$ cat config.mk
export PLATFORM = ihp-sg13g2
export DESIGN_NAME = tmds_deserializer_flat
export DESIGN_NICKNAME = d
export VERILOG_FILES = /design/src/rtl/tmds_pkg.sv /design/src/rtl/tmds_deserializer_if.sv /design/src/rtl/tmds_decode.sv /design/src/rtl/tmds_deserializer.sv /design/src/flat_wrapper.sv
export SDC_FILE = /design/constraint.sdc
export NUM_CORES = 1
export LEC_CHECK = 0
export BUFFER_PORTS_ARGS = -buffer_cell sg13g2_buf_2
export CAP_MARGIN = 5
export CORE_ASPECT_RATIO = 1.5
export CORE_MARGIN = 20
export CORE_UTILIZATION = 51
export DETAILED_ROUTE_END_ITERATION = 12
export PLACE_DENSITY = 0.82
export SYNTH_ARGS = -nofsm -noshare
export SYNTH_HDL_FRONTEND = slang
export SYNTH_SLANG_ARGS = --single-unit
$ cat constraint.sdc
create_clock -name clk_fast -period 1.6 [get_ports clk_fast]
set_input_delay 0.32 -clock clk_fast [delete_from_list [all_inputs] [get_ports clk_fast]]
set_output_delay 0.32 -clock clk_fast [all_outputs]
set_load 0.05 [all_outputs]
$ cat src/rtl/tmds_pkg.sv
// Shared TMDS word width, control-token constants, alignment FSM states and token test.
package tmds_pkg;

  localparam int TMDS_WORD_W = 10;

  localparam logic [TMDS_WORD_W-1:0] CTRL_TOK_00 = 10'h354;
  localparam logic [TMDS_WORD_W-1:0] CTRL_TOK_01 = 10'h0AB;
  localparam logic [TMDS_WORD_W-1:0] CTRL_TOK_10 = 10'h154;
  localparam logic [TMDS_WORD_W-1:0] CTRL_TOK_11 = 10'h2AB;

  typedef enum logic [1:0] {
    SEARCH = 2'd0,
    VERIFY = 2'd1,
    LOCKED = 2'd2
  } tmds_state_e;

  function automatic logic is_ctrl_token(input logic [TMDS_WORD_W-1:0] w);
    return (w == CTRL_TOK_00) || (w == CTRL_TOK_01) ||
           (w == CTRL_TOK_10) || (w == CTRL_TOK_11);
  endfunction

endpackage

$ cat src/rtl/tmds_deserializer_if.sv
// Serial input and aligned-symbol outputs of the TMDS deserializer.
// Decoded pixel/sync signals exist only when TMDS_DECODE_EN is defined.
interface tmds_deserializer_if;
  import tmds_pkg::*;

  logic [2:0]             serial_in;
  logic [TMDS_WORD_W-1:0] tmds_red;
  logic [TMDS_WORD_W-1:0] tmds_green;
  logic [TMDS_WORD_W-1:0] tmds_blue;
  logic                   word_valid;
  logic                   locked;
`ifdef TMDS_DECODE_EN
  logic [7:0]             red_data;
  logic [7:0]             green_data;
  logic [7:0]             blue_data;
  logic                   de;
  logic                   hsync;
  logic                   vsync;

  modport master (output serial_in,
                  input  tmds_red, tmds_green, tmds_blue, word_valid, locked,
                  input  red_data, green_data, blue_data, de, hsync, vsync);
  modport slave  (input  serial_in,
                  output tmds_red, tmds_green, tmds_blue, word_valid, locked,
                  output red_data, green_data, blue_data, de, hsync, vsync);
`else
  modport master (output serial_in,
                  input  tmds_red, tmds_green, tmds_blue, word_valid, locked);
  modport slave  (input  serial_in,
                  output tmds_red, tmds_green, tmds_blue, word_valid, locked);
`endif

endinterface

$ cat src/rtl/tmds_decode.sv
// Combinational 10b->8b TMDS decode with control-token (de/C1:C0) extraction.
// Only built when TMDS_DECODE_EN is defined.
`ifdef TMDS_DECODE_EN
module tmds_decode
  import tmds_pkg::*;
(
  input  logic [TMDS_WORD_W-1:0] sym_i,
  output logic [7:0]             data_o,
  output logic                   de_o,
  output logic [1:0]             ctrl_o
);

  logic [7:0] q;

  always_comb begin
    q         = sym_i[9] ? ~sym_i[7:0] : sym_i[7:0];
    data_o    = 8'd0;
    data_o[0] = q[0];
    for (int i = 1; i < 8; i++) begin
      data_o[i] = sym_i[8] ? (q[i] ^ q[i-1]) : ~(q[i] ^ q[i-1]);
    end
    de_o = !is_ctrl_token(sym_i);
    case (sym_i)
      CTRL_TOK_01: ctrl_o = 2'b01;
      CTRL_TOK_10: ctrl_o = 2'b10;
      CTRL_TOK_11: ctrl_o = 2'b11;
      default:     ctrl_o = 2'b00;
    endcase
  end

endmodule
`endif

$ cat src/rtl/tmds_deserializer.sv
// TMDS receiver: aligns 10-bit words on blue-channel control tokens and strobes symbols.
// Optional per-channel decode to pixel/de/sync when TMDS_DECODE_EN is defined.
module tmds_deserializer
  import tmds_pkg::*;
#(
  parameter int CTRL_LOCK_COUNT = 4,
  parameter int LOSS_TIMEOUT    = 2048
) (
  input logic               clk_fast,
  input logic               rst,
  tmds_deserializer_if.slave rx
);

  // state  | meaning
  // SEARCH | test blue every cycle for a token to seed the word phase
  // VERIFY | count tokens on boundaries until CTRL_LOCK_COUNT is seen
  // LOCKED | emit symbols each boundary, drop after LOSS_TIMEOUT token-less words
  localparam logic [2:0]  LOCK_CNT = 3'(CTRL_LOCK_COUNT);
  localparam logic [11:0] LOSS_CNT = 12'(LOSS_TIMEOUT);

  tmds_state_e            state_q, state_d;
  logic [TMDS_WORD_W-1:0] sh_r_q, sh_g_q, sh_b_q;
  logic [TMDS_WORD_W-1:0] tmds_r_q, tmds_g_q, tmds_b_q;
  logic [3:0]             phase_q, phase_d;
  logic [2:0]             tok_cnt_q, tok_cnt_d, tok_inc;
  logic [11:0]            miss_cnt_q, miss_cnt_d, miss_inc;
  logic                   locked_q, wv_q;
  logic                   boundary, blue_tok, emit;

  always_comb begin
    boundary   = (phase_q == 4'd9);
    blue_tok   = is_ctrl_token(sh_b_q);
    tok_inc    = (tok_cnt_q == 3'd7) ? tok_cnt_q : tok_cnt_q + 3'd1;
    miss_inc   = (miss_cnt_q == 12'hFFF) ? miss_cnt_q : miss_cnt_q + 12'd1;
    state_d    = state_q;
    phase_d    = boundary ? 4'd0 : phase_q + 4'd1;
    tok_cnt_d  = tok_cnt_q;
    miss_cnt_d = miss_cnt_q;
    emit       = 1'b0;
    case (state_q)
      SEARCH: begin
        if (blue_tok) begin
          phase_d   = 4'd0;
          tok_cnt_d = 3'd1;
          state_d   = VERIFY;
        end
      end
      VERIFY: begin
        if (boundary) begin
          if (blue_tok) begin
            tok_cnt_d = tok_inc;
            if (tok_inc >= LOCK_CNT) begin
              state_d    = LOCKED;
              miss_cnt_d = 12'd0;
            end
          end else begin
            state_d = SEARCH;
          end
        end
      end
      LOCKED: begin
        if (boundary) begin
          if (blue_tok) begin
            miss_cnt_d = 12'd0;
            emit       = 1'b1;
          end else begin
            miss_cnt_d = miss_inc;
            if (miss_inc >= LOSS_CNT) state_d = SEARCH;
            else                      emit    = 1'b1;
          end
        end
      end
      default: state_d = SEARCH;
    endcase
  end

  always_ff @(posedge clk_fast) begin
    if (rst) begin
      state_q    <= SEARCH;
      sh_r_q     <= '0;
      sh_g_q     <= '0;
      sh_b_q     <= '0;
      tmds_r_q   <= '0;
      tmds_g_q   <= '0;
      tmds_b_q   <= '0;
      phase_q    <= 4'd0;
      tok_cnt_q  <= 3'd0;
      miss_cnt_q <= 12'd0;
      locked_q   <= 1'b0;
      wv_q       <= 1'b0;
    end else begin
      sh_r_q     <= {rx.serial_in[2], sh_r_q[TMDS_WORD_W-1:1]};
      sh_g_q     <= {rx.serial_in[1], sh_g_q[TMDS_WORD_W-1:1]};
      sh_b_q     <= {rx.serial_in[0], sh_b_q[TMDS_WORD_W-1:1]};
      state_q    <= state_d;
      phase_q    <= phase_d;
      tok_cnt_q  <= tok_cnt_d;
      miss_cnt_q <= miss_cnt_d;
      locked_q   <= (state_d == LOCKED);
      wv_q       <= emit;
      if (emit) begin
        tmds_r_q <= sh_r_q;
        tmds_g_q <= sh_g_q;
        tmds_b_q <= sh_b_q;
      end
    end
  end

  assign rx.tmds_red   = tmds_r_q;
  assign rx.tmds_green = tmds_g_q;
  assign rx.tmds_blue  = tmds_b_q;
  assign rx.word_valid = wv_q;
  assign rx.locked     = locked_q;

`ifdef TMDS_DECODE_EN
  logic [7:0] r_dat, g_dat, b_dat;
  logic       r_de, g_de, b_de;
  logic [1:0] r_ctrl, g_ctrl, b_ctrl;
  logic [7:0] r_data_q, g_data_q, b_data_q;
  logic       de_q, hsync_q, vsync_q;
  logic       unused_rg_ctrl;

  tmds_decode u_dec_r (.sym_i(sh_r_q), .data_o(r_dat), .de_o(r_de), .ctrl_o(r_ctrl));
  tmds_decode u_dec_g (.sym_i(sh_g_q), .data_o(g_dat), .de_o(g_de), .ctrl_o(g_ctrl));
  tmds_decode u_dec_b (.sym_i(sh_b_q), .data_o(b_dat), .de_o(b_de), .ctrl_o(b_ctrl));

  // Sync comes from blue only; red/green control codes carry no meaning here.
  assign unused_rg_ctrl = ^{r_ctrl, g_ctrl, r_de, g_de};

  always_ff @(posedge clk_fast) begin
    if (rst) begin
      r_data_q <= 8'd0;
      g_data_q <= 8'd0;
      b_data_q <= 8'd0;
      de_q     <= 1'b0;
      hsync_q  <= 1'b0;
      vsync_q  <= 1'b0;
    end else if (emit) begin
      r_data_q <= r_dat;
      g_data_q <= g_dat;
      b_data_q <= b_dat;
      de_q     <= b_de;
      if (!b_de) begin
        hsync_q <= b_ctrl[0];
        vsync_q <= b_ctrl[1];
      end
    end
  end

  assign rx.red_data   = r_data_q;
  assign rx.green_data = g_data_q;
  assign rx.blue_data  = b_data_q;
  assign rx.de         = de_q;
  assign rx.hsync      = hsync_q;
  assign rx.vsync      = vsync_q;
`endif

endmodule

$ cat src/flat_wrapper.sv
// flat-port wrapper written by rule: the top's interface ports become plain ports
module tmds_deserializer_flat import tmds_pkg::*;
#(
  parameter int CTRL_LOCK_COUNT = 4,
  parameter int LOSS_TIMEOUT    = 2048
)
  (clk_fast, rst, rx_serial_in, rx_tmds_red, rx_tmds_green, rx_tmds_blue, rx_word_valid, rx_locked);
  tmds_deserializer_if rx_i ();
  input logic clk_fast;
  input logic rst;
  input wire logic [$bits(rx_i.serial_in)-1:0] rx_serial_in;
  output wire logic [$bits(rx_i.tmds_red)-1:0] rx_tmds_red;
  output wire logic [$bits(rx_i.tmds_green)-1:0] rx_tmds_green;
  output wire logic [$bits(rx_i.tmds_blue)-1:0] rx_tmds_blue;
  output wire logic [$bits(rx_i.word_valid)-1:0] rx_word_valid;
  output wire logic [$bits(rx_i.locked)-1:0] rx_locked;
  assign rx_i.serial_in = rx_serial_in;
  assign rx_tmds_red = rx_i.tmds_red;
  assign rx_tmds_green = rx_i.tmds_green;
  assign rx_tmds_blue = rx_i.tmds_blue;
  assign rx_word_valid = rx_i.word_valid;
  assign rx_locked = rx_i.locked;
  tmds_deserializer #(.CTRL_LOCK_COUNT(CTRL_LOCK_COUNT), .LOSS_TIMEOUT(LOSS_TIMEOUT)) u_core (.clk_fast(clk_fast), .rst(rst), .rx(rx_i));
endmodule
$ cat ihp-sg13g2_excerpts/config.mk
# From ihp-sg13g2/config.mk (excerpt)
# The design's config.mk overrides what is set with ?=.
export DONT_USE_CELLS += \
sg13g2_lgcp_1 \
sg13g2_sighold \
sg13g2_slgcp_1 \
sg13g2_dfrbp_2
export IO_PLACER_V ?= Metal2
export IO_PLACER_H ?= Metal3
export MIN_ROUTING_LAYER    ?= Metal2
export MAX_ROUTING_LAYER    ?= Metal5
$ cat ihp-sg13g2_excerpts/tech.lef
# From ihp-sg13g2/lef/sg13g2_tech.lef (excerpt)
LAYER Metal2
  TYPE ROUTING ;
  DIRECTION VERTICAL ;
  PITCH 0.48 ;
  WIDTH 0.20 ;
END Metal2
LAYER Metal3
  TYPE ROUTING ;
  DIRECTION HORIZONTAL ;
  PITCH 0.42 ;
  WIDTH 0.20 ;
END Metal3
LAYER Metal4
  TYPE ROUTING ;
  DIRECTION VERTICAL ;
  PITCH 0.48 ;
  WIDTH 0.20 ;
END Metal4
LAYER Metal5
  TYPE ROUTING ;
  DIRECTION HORIZONTAL ;
  PITCH 0.42 ;
  WIDTH 0.20 ;
END Metal5
# From ihp-sg13g2/lef/sg13g2_stdcell.lef (excerpt)
SITE CoreSite
  CLASS CORE ;
  SIZE 0.48 BY 3.78 ;
END CoreSite
$ cat ihp-sg13g2_excerpts/setRC.tcl
# From ihp-sg13g2/setRC.tcl (excerpt)
# kohm/um and pF/um, for estimates until the routed wires are extracted.
set_layer_rc -layer Metal2 -resistance 2.53519E-03 -capacitance 1.69121E-04
set_layer_rc -layer Metal3 -resistance 1.54329E-03 -capacitance 1.82832E-04
set_layer_rc -layer Metal4 -resistance 6.31424E-04 -capacitance 1.66454E-04
set_layer_rc -layer Metal5 -resistance 6.84051E-04 -capacitance 8.57431E-05
set_wire_rc -signal -resistance 2.07259E-03 -capacitance 1.73072E-04
set_wire_rc -clock -resistance 2.48603E-03 -capacitance 1.44812E-04
$ cat ihp-sg13g2_excerpts/cells.lib
/* Excerpt of the cell library that the flow read, with its values unchanged. It holds, for a
   selection of cell families, the type with the most instances after synthesis (run 1). Some cells
   of the worst setup path after synthesis (run 1) are included. Delay tables are given for some
   arcs of that path. Where several tables fit an arc's edges, the slowest sets its delay; tables
   that set no delay on this path are left out. Other cells, attributes and tables are omitted. */
/* ihp-sg13g2/lib/sg13g2_stdcell_typ_1p20V_25C.lib */
library (sg13g2_stdcell_typ_1p20V_25C) {
  delay_model : table_lookup;
  capacitive_load_unit (1,pf);
  leakage_power_unit : "1pW";
  time_unit : "1ns";
  voltage_unit : "1V";
  nom_temperature : 25;
  nom_voltage : 1.2;
  operating_conditions (sg13g2_stdcell_typ_1p20V_25C) {
    process : 1;
    temperature : 25;
    voltage : 1.2;
  }
  lu_table_template (TIMING_DELAY_7x7ds1) {
    variable_1 : input_net_transition;
    variable_2 : total_output_net_capacitance;
  }
  cell (sg13g2_a21o_1) {
    area : 12.7008;
    pin (X) {
      direction : "output";
      function : "((A1*A2)+B1)";
      max_capacitance : 0.3;
      timing () {
        related_pin : "B1";
        timing_sense : positive_unate;
        timing_type : combinational;
        when : "(A1 * !A2)";
        cell_fall (TIMING_DELAY_7x7ds1) {
          index_1 ("0.0186, 0.0966, 0.174, 0.3294, 0.6408, 1.263, 2.5074");
          index_2 ("0.001, 0.0234, 0.039, 0.0648, 0.108, 0.18, 0.3");
          values ( \
            "0.0901402, 0.154753, 0.190701, 0.248833, 0.345181, 0.505336, 0.771759", \
            "0.12255, 0.187535, 0.223801, 0.282021, 0.378277, 0.538487, 0.805015", \
            "0.146158, 0.212662, 0.249121, 0.307515, 0.404032, 0.564307, 0.83072", \
            "0.180788, 0.24963, 0.286374, 0.344934, 0.441959, 0.602351, 0.869126", \
            "0.228856, 0.303456, 0.340949, 0.39918, 0.496167, 0.656833, 0.923722", \
            "0.291131, 0.376099, 0.414691, 0.472539, 0.569275, 0.729958, 0.997325", \
            "0.370661, 0.475097, 0.517637, 0.578478, 0.676273, 0.835808, 1.10286" \
          );
        }
      }
    }
    pin (A1) {
      direction : "input";
      capacitance : 0.00271758;
    }
    pin (A2) {
      direction : "input";
      capacitance : 0.00280734;
    }
    pin (B1) {
      direction : "input";
      capacitance : 0.00263163;
    }
  }
  cell (sg13g2_dfrbpq_1) {
    area : 48.9888;
    cell_leakage_power : 510.516;
    pin (Q) {
      direction : "output";
      function : "IQ";
      max_capacitance : 0.3;
    }
    pin (CLK) {
      direction : "input";
      capacitance : 0.00276968;
    }
    pin (D) {
      direction : "input";
      capacitance : 0.00141962;
    }
    pin (RESET_B) {
      direction : "input";
      capacitance : 0.00508666;
    }
    ff (IQ,IQN) {
      clear : "RESET_B'";
      clocked_on : "CLK";
      next_state : "D";
    }
  }
  cell (sg13g2_mux2_1) {
    area : 18.144;
    cell_leakage_power : 246.339;
    pin (X) {
      direction : "output";
      function : "(!S*A0)+(S*A1)";
      max_capacitance : 0.3;
    }
    pin (A0) {
      direction : "input";
      capacitance : 0.00278055;
    }
    pin (A1) {
      direction : "input";
      capacitance : 0.00288461;
    }
    pin (S) {
      direction : "input";
      capacitance : 0.00505031;
    }
  }
  cell (sg13g2_nand2b_1) {
    area : 9.072;
    pin (Y) {
      direction : "output";
      function : "!(!A_N*B)";
      max_capacitance : 0.3;
      timing () {
        related_pin : "B";
        timing_sense : negative_unate;
        timing_type : combinational;
        cell_fall (TIMING_DELAY_7x7ds1) {
          index_1 ("0.0186, 0.0966, 0.174, 0.3294, 0.6408, 1.263, 2.5074");
          index_2 ("0.001, 0.0234, 0.039, 0.0648, 0.108, 0.18, 0.3");
          values ( \
            "0.0378554, 0.132506, 0.196462, 0.302053, 0.478916, 0.773413, 1.26427", \
            "0.0611691, 0.167966, 0.232847, 0.338875, 0.515902, 0.81089, 1.30158", \
            "0.0754259, 0.198831, 0.266945, 0.37446, 0.551809, 0.846785, 1.33795", \
            "0.0940075, 0.24977, 0.326231, 0.441276, 0.622631, 0.918241, 1.40941", \
            "0.118875, 0.329258, 0.423382, 0.556032, 0.754215, 1.0608, 1.55492", \
            "0.15409, 0.447406, 0.570418, 0.737968, 0.97323, 1.31611, 1.83709", \
            "0.205912, 0.609021, 0.783527, 1.00924, 1.31097, 1.72908, 2.32408" \
          );
        }
      }
    }
    pin (A_N) {
      direction : "input";
      capacitance : 0.00224218;
    }
    pin (B) {
      direction : "input";
      capacitance : 0.00302537;
    }
  }
  cell (sg13g2_nor2b_1) {
    area : 9.072;
    cell_leakage_power : 130.258;
    pin (Y) {
      direction : "output";
      function : "!(A+!B_N)";
      max_capacitance : 0.3;
    }
    pin (A) {
      direction : "input";
      capacitance : 0.00292348;
    }
    pin (B_N) {
      direction : "input";
      capacitance : 0.00226593;
    }
  }
}
* Use of the excerpt's cells after synthesis (run 1)
** Cells by type
- dfrbpq_1 :: number 82, area 4017.1 µm²
- nor2b_1 :: number 66, area 598.8 µm²
- mux2_1 :: number 29, area 526.2 µm²
- a21o_1 :: number 8, area 101.6 µm²
- nand2b_1 :: number 8, area 72.6 µm²
- other types (25) :: number 141, area 1400.6 µm²
- all cells :: number 334, area 6716.8 µm²

* Cell delays on the worst setup path before layout (run 1)
No wires, ideal clock.
** Start of the path
- Kind :: register to register
- Clock arrival at the launching flip-flop :: 0.0000 ns
** Arc by arc
- dfrbpq_1 :: arc CLK to Q, edges rise to rise, input transition 0.0000 ns, fanout 8, output load 0.0703 pF, cell delay 0.3428 ns
- nand2b_1 :: arc B to Y, edges rise to fall, input transition 0.2909 ns, fanout 3, output load 0.0109 pF, cell delay 0.1550 ns
- nor4_1 :: arc D to Y, edges fall to rise, input transition 0.1078 ns, fanout 1, output load 0.0032 pF, cell delay 0.1245 ns
- a22oi_1 :: arc A2 to Y, edges rise to fall, input transition 0.1249 ns, fanout 5, output load 0.0125 pF, cell delay 0.1407 ns
- buf_2 :: arc A to X, edges fall to fall, input transition 0.1055 ns, fanout 10, output load 0.0246 pF, cell delay 0.1326 ns
- a21o_1 :: arc B1 to X, edges fall to fall, input transition 0.0519 ns, fanout 1, output load 0.0030 pF, cell delay 0.1096 ns
- a221oi_1 :: arc A2 to Y, edges fall to rise, input transition 0.0288 ns, fanout 1, output load 0.0014 pF, cell delay 0.1262 ns
** End of the path
- Arrival :: 1.1315 ns
- Data required time :: 1.4621 ns
- Setup slack :: 0.3306 ns

==> out/results.ini, run 1 <==
[run_status]
status = finished with violations
violations = fanout limit

[pwr]
powerDensity_nw_per_um2 = 513
power_w = 0.00417
leakagePower_nw = 326
irDropWorstVdd_mv = 5.90

[timing]
post-route-period-util = 0.899
skew_ps = 4.53
fmax_mhz = 695
slew_viol_final = 0
slew_headroom = 0.892
period_minus_slack_ps = 1440
drv_fanout = 1
whs_ps = 137
setup_viol = 0
setup_slack_ps = 161
rsz0062_at_grt = no
worst_slew_pin_slew_ps = 271
tns_ps = 0
hold_violations = 0

[placed_design]
dp_hpwl_um = 8120
port_buffers = 36
dp_slack_ps = 150
gp_congestion = 0.507

[global_routing]
track_usage = 0.0618
antenna_found_initial = 0
grt_pass1_wl_um = 16600
grt_overflow = 0
grt_pass1_vias = 2630
grt_max_degree = 17

[hold_path]
worstHoldPathType = primary input to flip-flop
hold_end = u_core.sh_g_q[9]
whs_path_depth = 2
hp-start = rx_serial_in[1]

[cts]
root_buffer = buf_4
clockBufferDepth = 2
path_clk_slew_ps = 30
clk_latency_ps = 330
cts_max_level = 4
cts_buffers = 17
postCtsSetupRepairBufs = 0
cts_hold_repair.buffers = 0
cts_tree = built
cts_resized = 0
clkSinkCount = 82

[floorplan]
rows = 36
start_util = 0.530
top_level_ports = 37
tap_cells = 0
die_y_um = 181
core_um2 = 12700
die_area_um2 = 24100
die_width_um = 134

[finish]
syn2layout_area_growth_pct = 21.2
layout.nets = 485
drive_gt1_frac = 0.126
antenna_cells = 0

[critical_path]
crit_required_ps = 1820
worstReg2RegStart = u_core.miss_cnt_q[0]
reg2reg_slack_ps = 160
worstPathMaxFanout = 8
cp.arrival_ps = 1650
critical_path.endpoint_type = flip-flop
path_class = flip-flop to flip-flop
r2r-end = u_core.rx.tmds_red[6]
cp-start-kind = flip-flop
r2r_cells = 7
cp-startpoint = u_core.miss_cnt_q[0]

[synth]
mappedNetlistArea_um2 = 6720
synth_cell_types = 30
ys_ff_latch = 82
synthCells = 334
syn_area_per_cell_um2 = 20.1
seq_area_frac_synth = 0.598
yosysWarnings = 1
synth_flop_cell = dfrbpq_1

[routing]
drc = 0
drt-total-wl_um = 10300
wire_per_inst_um = 21.0
drtPass1Iterations = 4
ant_nets = 0
drt_iter0_drc = 139
routed_via_density = 5.33
vias = 2622

[flow_run]
drv_cap = 0

-- layout by cell type (no fill, tap or decap), drive strengths merged --
cell type	synthesis	final
and2	6	6
a21oi	9	9
nor2b	66	66
nand3	8	8
o21ai	10	10
buf	17	80
nor2	11	11
a22oi	2	2
and4	5	5
nand3b	1	1
nand4	11	11
a21o	8	8
tiehi	1	82
mux2	32	32
dfrbpq	82	82
inv	16	30
or2	6	6
and3	1	1
nor4	4	4
nand2	8	8
a221oi	12	12
nor3	8	8
nand2b	8	8
xnor2	2	2
-- per-layer routing --
layer | routed length [um] | global-route usage
Metal3 | 3630 | 0.0786
Metal4 | 407 | 0.00153
Metal2 | 6290 | 0.179
Metal5 | 0 | 0
-- stage by stage --
stage,instances,cell area [um2],util
global route,492,8140,0.642
detailed placement,461,7670,0.605
floorplan,415,7300,-
CTS,492,8140,0.642
finish,492,8140,0.642
global placement,461,7670,0.605
-- registers in the layout (all words and copies together) (netlist names), 3 cells and up --
signal                cells
u_core.tok_cnt_q          3
u_core.sh_g_q            10
u_core.miss_cnt_q        12
u_core.sh_b_q            10
u_core.phase_q            4
u_core.rx.tmds_red       10
u_core.sh_r_q            10
u_core.rx.tmds_green     10
u_core.rx.tmds_blue      10
-- report_power, final --
| part | internal [W] | switching, W |
|---|---|---|
| logic | 0.0000206 | 0.0000523 |
| registers | 0.00279 | 0.00000731 |
| clock network | 0.000779 | 0.000520 |
-- critical path: stages, from the launching register on --
cell and delay (ps):
dfrbpq_1 240, nand4_1 200, nor2_2 110, a21oi_2 80, o21ai_1 150, buf_8 120, buf_1 210, mux2_1 210
-- synth_stat cells (4+ instances only) --
cell type,number,area (um2)
a21oi_1,8,72.6
nor2_1,9,65.3
inv_1,16,87.1
nor2b_1,66,599
buf_1,11,79.8
and4_1,5,72.6
and2_1,6,54.4
dfrbpq_1,82,4020
nand2_1,8,58.1
mux2_1,29,526
nand3_1,8,72.6
nand4_1,11,120
o21ai_1,10,90.7
a221oi_1,12,174
nor3_1,8,72.6
nand2b_1,8,72.6
nor4_1,4,43.5
or2_1,6,54.4
a21o_1,8,102
-- worst max-delay path by stage --
| stage | to | slack (ps) |
|---|---|---|
| after floorplan | u_core.miss_cnt_q[5] | 330 |
| after global placement | u_core.rx.tmds_red[4] | 180 |
| after detailed placement | u_core.rx.tmds_red[6] | 150 |
| after CTS | u_core.rx.tmds_red[6] | 140 |
| after global routing | u_core.rx.tmds_red[2] | 10 |
| final | u_core.rx.tmds_red[6] | 160 |
-- kinds of logic (layout without fill, tap and decap cells) --
logic type      Yosys count  count (layout)  share of synthesized area
xor+xnor                  2               2                    0.00432
other cells               1              82                    0.00108
buf+inv                  33             110                     0.0402
simple gates            143             143                      0.198
compound gates           41              41                     0.0708
flops                    82              82                      0.598
mux                      32              32                     0.0873
-- layout make-up --
| cell class | count | area, um2 |
|---|---|---|
| Fill cell | 615 | 4530 |
| Multi-Input combinational cell | 218 | 2420 |
| Clock inverter | 14 | 76.2 |
| Sequential cell | 82 | 4020 |
| Timing Repair Buffer | 63 | 548 |
| Clock buffer | 17 | 392 |
| Tie cell | 82 | 595 |
| Inverter | 16 | 87.1 |
No activity file was read; power rests on OpenSTA's default activity.
==> inputs of run 2 (changes only) <==
--- a/config.mk
+++ b/config.mk
@@ -5,6 +5,7 @@
 export SDC_FILE = /design/constraint.sdc
 export NUM_CORES = 1
 export LEC_CHECK = 0
+export ABC_AREA = 1
 export BUFFER_PORTS_ARGS = -buffer_cell sg13g2_buf_2
 export CAP_MARGIN = 5
 export CORE_ASPECT_RATIO = 1.5
==> constraint.sdc (replaced) <==
create_clock -name clk_fast -period 1.35 [get_ports clk_fast]
set_input_delay 0.27 -clock clk_fast [delete_from_list [all_inputs] [get_ports clk_fast]]
set_output_delay 0.27 -clock clk_fast [all_outputs]
set_load 0.05 [all_outputs]
==> run 2 against run 1 <==
The flow finishes with violations (fanout limit, setup timing). Sequential share of layout area shrank 6.3 points. Global-route usage grew 1.4 points. Die area grew 2.7%. Setup slack lost 280 ps. Design area grew 15%. Sequential power grew 19%. Largest cell class unchanged. Count of clock-buffer cells in the layout is the same. Cell count grew 24%. Synthesized cell count grew 23%.
==> out/results.ini, run 2 <==
[run_status]
status = finished with violations
violations = fanout limit, setup timing

[timing]
post-route-period-util = 1.09
skew_ps = 8.12
drv_fanout = 1
period_minus_slack_ps = 1470
setup_viol = 42
slew_headroom = 0.915
fmax_mhz = 679
rsz0062_at_grt = yes
hold_violations = 0
worst_slew_pin_slew_ps = 213
whs_ps = 125
slew_viol_final = 0
setup_slack_ps = -124

[synth]
synth_compound_area_frac = 0.0495
synth_comb_area_leader = simple AND/OR/NAND/NOR gates
synth_top_area_share = 0.577
synth_cell_types = 23
syn_area_per_cell_um2 = 16.9
synth_most_common_cell = dfrbpq_1
synth_xor_area_frac = 0.0167
seq_area_frac_synth = 0.577
ys_ff_latch = 82
synthMuxAreaShare = 0
synthCells = 411
synth_simple_gate_area_share = 0.290
yosysWarnings = 1
synth_flop_cell = dfrbpq_1
netlist_top_cells_area = dfrbpq_1, nand3_1, nand2b_2, nor2b_1, nand2_1
mappedNetlistArea_um2 = 6960
yosysTopAreaCell = dfrbpq_1
synth_commonest_cells = dfrbpq_1, nand3_1, inv_1

[cts]
cts_max_level = 4
root_buffer = buf_8
path_clk_slew_ps = 30
clockBufferDepth = 2
cts_hold_repair.buffers = 0
clk_latency_ps = 290
cts_tree = built
cts_buffers = 17
clkSinkCount = 82

[critical_path]
cp.arrival_ps = 1640
cp-start-kind = flip-flop
critical_path.endpoint_type = flip-flop
crit_slowest_cell = dfrbpq_1
path_class = flip-flop to flip-flop
worstPathMaxFanout = 8
critical_path_buf_inv_count = 4
cp_slowest_stage_delay_ps = 180
crit_required_ps = 1520
worstPathCellList = inv_1 > nor3_2 > nand4_1 > nor3_2 > nand3_1 > nand2_2 > nand2_2 > buf_8 > buf_16 > buf_1 > nand3_1 > nand2_1 > nor2b_1
cp_top_family = simple AND/OR/NAND/NOR gates

[routing]
drc = 0
vias = 3212
ant_nets = 0
drt_iter0_drc = 172
metal2_length_um = 8180
top_layer = Metal5
routed_via_density = 5.26
drt-total-wl_um = 13300
wire_per_inst_um = 21.8
drtPass1Iterations = 4
wl_metal4_um = 716
metal3_length_um = 4360

[floorplan]
core_um2 = 13300
die_width_um = 135
start_util = 0.524
tap_cells = 0
die_area_um2 = 24800
rows = 37
die_y_um = 183
top_level_ports = 37

[pwr]
power.internal_w = 0.00514
powerDensity_nw_per_um2 = 646
irDropWorstVdd_mv = 7.38
power.switching_w = 0.000891
power_frac_seq = 0.550
pwr-share-clk = 0.432
leakagePower_nw = 318
sw_frac_of_total = 0.148
combPwrFrac = 0.018

[finish]
fin_cells = 611
layout.nets = 604
finish.instance_area_um2 = 9350
final_util = 0.703
final_common_cell = tiehi
regMostFlops = u_core.miss_cnt_q
drive_gt1_frac = 0.231
syn2layout_area_growth_pct = 34.3
largest_reg_flops = 12
final_cell_mix = tiehi, dfrbpq_1, inv_1
antenna_cells = 0

[placed_design]
port_buffers = 36
placed_cells = 560
placed_cell_area_um2 = 8130
dp_hpwl_um = 8930
gp_congestion = 0.493

[flow_run]
drv_cap = 0

[global_routing]
grt_max_degree = 17
track_usage = 0.0756
grt_pass1_wl_um = 20500
grt_overflow = 0
grt_pass1_vias = 3164
antenna_found_initial = 0

[hold_path]
worstHoldPathType = primary input to flip-flop

==> run 2: cell types whose count changed after synthesis, moves of 6 or more <==
| cell | previous run | this run |
|---|---|---|
| a21o_1 | 8 | 0 |
| or2_1 | 6 | 0 |
| a221oi_1 | 12 | 0 |
| inv_1 | 16 | 44 |
| nor2b_1 | 66 | 35 |
| a21oi_1 | 8 | 21 |
| nand2_1 | 8 | 41 |
| mux2_1 | 29 | 0 |
| nor2_1 | 9 | 39 |
| o21ai_1 | 10 | 17 |
| nand3_1 | 8 | 46 |
| nand2b_2 | 0 | 26 |
==> run 2: final timing paths <==
kind | from | to | slack, ps | cells past startpoint
worst max-delay path | u_core.miss_cnt_q[3] | u_core.rx.tmds_green[5] | -120 | 13
worst min register to register | u_core.sh_r_q[9] | u_core.sh_r_q[8] | 260 | 2
worst min-delay path | rx_serial_in[0] | u_core.sh_b_q[9] | 120 | 2
worst max register to register | u_core.miss_cnt_q[3] | u_core.rx.tmds_green[5] | -120 | 13
==> run 2: metal layers <==
metal,up-vias,global-route usage
Metal5,-,0
Metal4,4,0.00281
Metal3,116,0.0932
Metal2,1400,0.221
Metal1,1692,-
==> run 2: layout make-up <==
class,count,area (um2)
clock inverters,14,76.2
multi-input cells,264,2590
inverters,44,250
repair buffers,108,1060
tie cells,82,595
fillers,581,3940
clock buffers,17,749
flip-flops and latches,82,4030
==> run 2: logic make-up after synthesis <==
| kind of cell | after synthesis |
|---|---|
| compound gates | 38 |
| xor+xnor | 8 |
| buf+inv | 64 |
| flops | 82 |
| other cells | 1 |
| simple gates | 218 |
==> run 2: what timing repair did <==
item,4_1_cts,5_1_grt
resized for setup,12,37
setup buffers,18,12
endpoints found under the setup margin,46,50
pin swaps,6,9
==> run 2: metrics by stage <==
stage | setup slack [ps] | total power [W] | TNS [ps]
4_1_cts | -125 | 0.00604 | -2590
3_3_place_gp | 20.1 | 0.00344 | 0
5_1_grt | -246 | 0.00617 | -8320
6_report | -124 | 0.00603 | -3190
2_1_floorplan | -114 | 0.00341 | -3640
3_5_place_dp | -58.6 | 0.00344 | -442
==> run 2: power by group through the flow <==
stage	Combinational (W)	Clock, W	Sequential [W]
2_1_floorplan	0.0000658	0	0.00335
3_3_place_gp	0.0000928	0	0.00335
3_5_place_dp	0.0000950	0	0.00335
4_1_cts	0.0000966	0.00263	0.00332
5_1_grt	0.000122	0.00273	0.00332
6_report	0.000106	0.00261	0.00332
==> inputs of run 3 (changes only) <==
--- a/config.mk
+++ b/config.mk
@@ -8,7 +8,7 @@
 export ABC_AREA = 1
 export BUFFER_PORTS_ARGS = -buffer_cell sg13g2_buf_2
 export CAP_MARGIN = 5
-export CORE_ASPECT_RATIO = 1.5
+export CORE_ASPECT_RATIO = 2
 export CORE_MARGIN = 20
 export CORE_UTILIZATION = 51
 export DETAILED_ROUTE_END_ITERATION = 12
==> run 3 against run 2 <==
The flow still finishes with violations (fanout limit, setup timing). Global-route usage fell by 0.32 points. Worst hold slack improved by 2.0 ps. Clock power barely moved. Combinational power fell by 7%. Largest power group unchanged. Highest routed layer unchanged.
==> out/results.ini, run 3 (same netlist as run 2, synthesis figures left out) <==
[run_status]
status = finished with violations
violations = fanout limit, setup timing

[cts]
clockBufferDepth = 2
cts_buffers = 17
clkSinkCount = 82
clk_latency_ps = 300
path_clk_slew_ps = 30
cts_hold_repair.buffers = 0
root_buffer = buf_8
cts_max_level = 4
cts_tree = built

[routing]
wire_per_inst_um = 21.6
vias = 3265
drtPass1Iterations = 4
ant_nets = 0
drt_iter0_drc = 205
drc = 0
drt-total-wl_um = 13100
routed_via_density = 5.40

[hold_path]
whs_path_depth = 2
worstHoldPathType = primary input to flip-flop

[placed_design]
dp_slack_ps = -71.4
dp_hpwl_um = 9470
port_buffers = 36
gp_congestion = 0.514

[critical_path]
r2r-end = u_core.rx.tmds_blue[4]
worstPathMaxFanout = 7
path_class = flip-flop to flip-flop
cp-start-kind = flip-flop
cp_slowest_stage_delay_ps = 190
cp.arrival_ps = 1570
critical_path.endpoint_type = flip-flop
crit_required_ps = 1520
reg2reg_slack_ps = -50
worstPathCellList = inv_2 > nor3_2 > nand4_1 > nor3_2 > nand3_1 > nand2_2 > nand2_2 > buf_8 > buf_16 > nand3_1 > nand2_1 > nor2b_1
crit_slowest_cell = dfrbpq_1
r2r_cells = 12
worstReg2RegStart = u_core.miss_cnt_q[2]
crit_path_end = u_core.rx.tmds_blue[4]
cp-startpoint = u_core.miss_cnt_q[2]

[timing]
worst_slew_pin_slew_ps = 224
drv_fanout = 1
rsz0062_at_grt = yes
slew_viol_final = 0
setup_viol = 30
post-route-period-util = 1.04
slew_headroom = 0.911
hold_violations = 0
period_minus_slack_ps = 1400
setup_slack_ps = -50.9
fmax_mhz = 714
skew_ps = 10.8

[global_routing]
antenna_found_initial = 0
track_usage = 0.0724
grt_overflow = 0
grt_pass1_wl_um = 20300
grt_max_degree = 17
grt_pass1_vias = 3178

[finish]
drive_gt1_frac = 0.198
antenna_cells = 0
regMostFlops = u_core.miss_cnt_q
layout.nets = 598
final_cell_mix = tiehi, dfrbpq_1, inv_1
n_fill_cell = 623
final_common_cell = tiehi
final_util = 0.697
largest_reg_flops = 12
syn2layout_area_growth_pct = 33.6

[floorplan]
core_um2 = 13300
die_y_um = 205
tap_cells = 0
start_util = 0.522
rows = 43
die_area_um2 = 25200
top_level_ports = 37
die_width_um = 123

[pwr]
leakagePower_nw = 317
powerDensity_nw_per_um2 = 647
irDropWorstVdd_mv = 5.63

[flow_run]
drv_cap = 0

-- run 3: changes by cell type in the layout (fill, tap and decap cells not counted), moves of 3 or more --
cell / delta
a21oi_1: +3
dfrbpq_2: -3
dfrbpq_1: +3
buf_2: -7
a21oi_2: -3
-- run 3: layout make-up --
cell class,instances,area [um2],area share
clock inverters,14,76.2,0.00820
inverters,44,243,0.0261
flip-flops and latches,82,4020,0.433
tie cells,82,595,0.0640
repair buffers,102,1090,0.117
clock buffers,17,749,0.0806
multi-input cells,264,2530,0.272
-- run 3: metrics by stage --
stage | cell area (um2) | cells | TNS [ps] | power [W] | hold WS (ps)
6_report | 9300 | 605 | -688 | 0.00602 | 127
5_1_grt | 9300 | 605 | -5210 | 0.00616 | 99.5
2_1_floorplan | 7560 | 492 | -3640 | 0.00341 | 249
3_3_place_gp | 8170 | 565 | -1.30 | 0.00344 | 257
3_5_place_dp | 8170 | 565 | -518 | 0.00344 | 261
4_1_cts | 9120 | 600 | -850 | 0.00603 | 109
-- run 3: what timing repair did --
item,4_1_cts,5_1_grt
pin swaps,4,4
setup buffers,4,6
gates resized for setup,13,22
setup endpoints to repair,31,50
-- run 3: routing by layer --
layer,track usage,wire length (um),vias to the layer above,part of all wire
Metal2,0.216,7700,1425,0.59
Metal1,-,-,1680,-
Metal4,0.00947,1080,4,0.082
Metal3,0.0842,4280,156,0.33
Metal5,0,9,-,0.00069
-- run 3: worst min-delay path by stage --
stage          slack (ps)               end        startpoint
3_3_place_gp          260  u_core.sh_r_q[4]  u_core.sh_r_q[5]
4_1_cts               110  u_core.sh_r_q[9]   rx_serial_in[2]
3_5_place_dp          260  u_core.sh_g_q[8]  u_core.sh_g_q[9]
6_report              130  u_core.sh_r_q[9]   rx_serial_in[2]
2_1_floorplan         250  u_core.sh_b_q[8]  u_core.sh_b_q[9]
5_1_grt               100  u_core.sh_r_q[9]   rx_serial_in[2]
-- run 3: power by group --
part / internal [W] / switching, W
sequential: 0.00331 / 0.00000686
combinational: 0.0000242 / 0.0000747
clock: 0.00180 / 0.000795
-- run 3: critical path, delay by kind of cell, from the launching register on --
| family | cells | cell delay, ps |
|---|---|---|
| and+or+nand+nor | 9 | 830 |
| buffers and inverters | 3 | 240 |
| DFF | 1 | 190 |
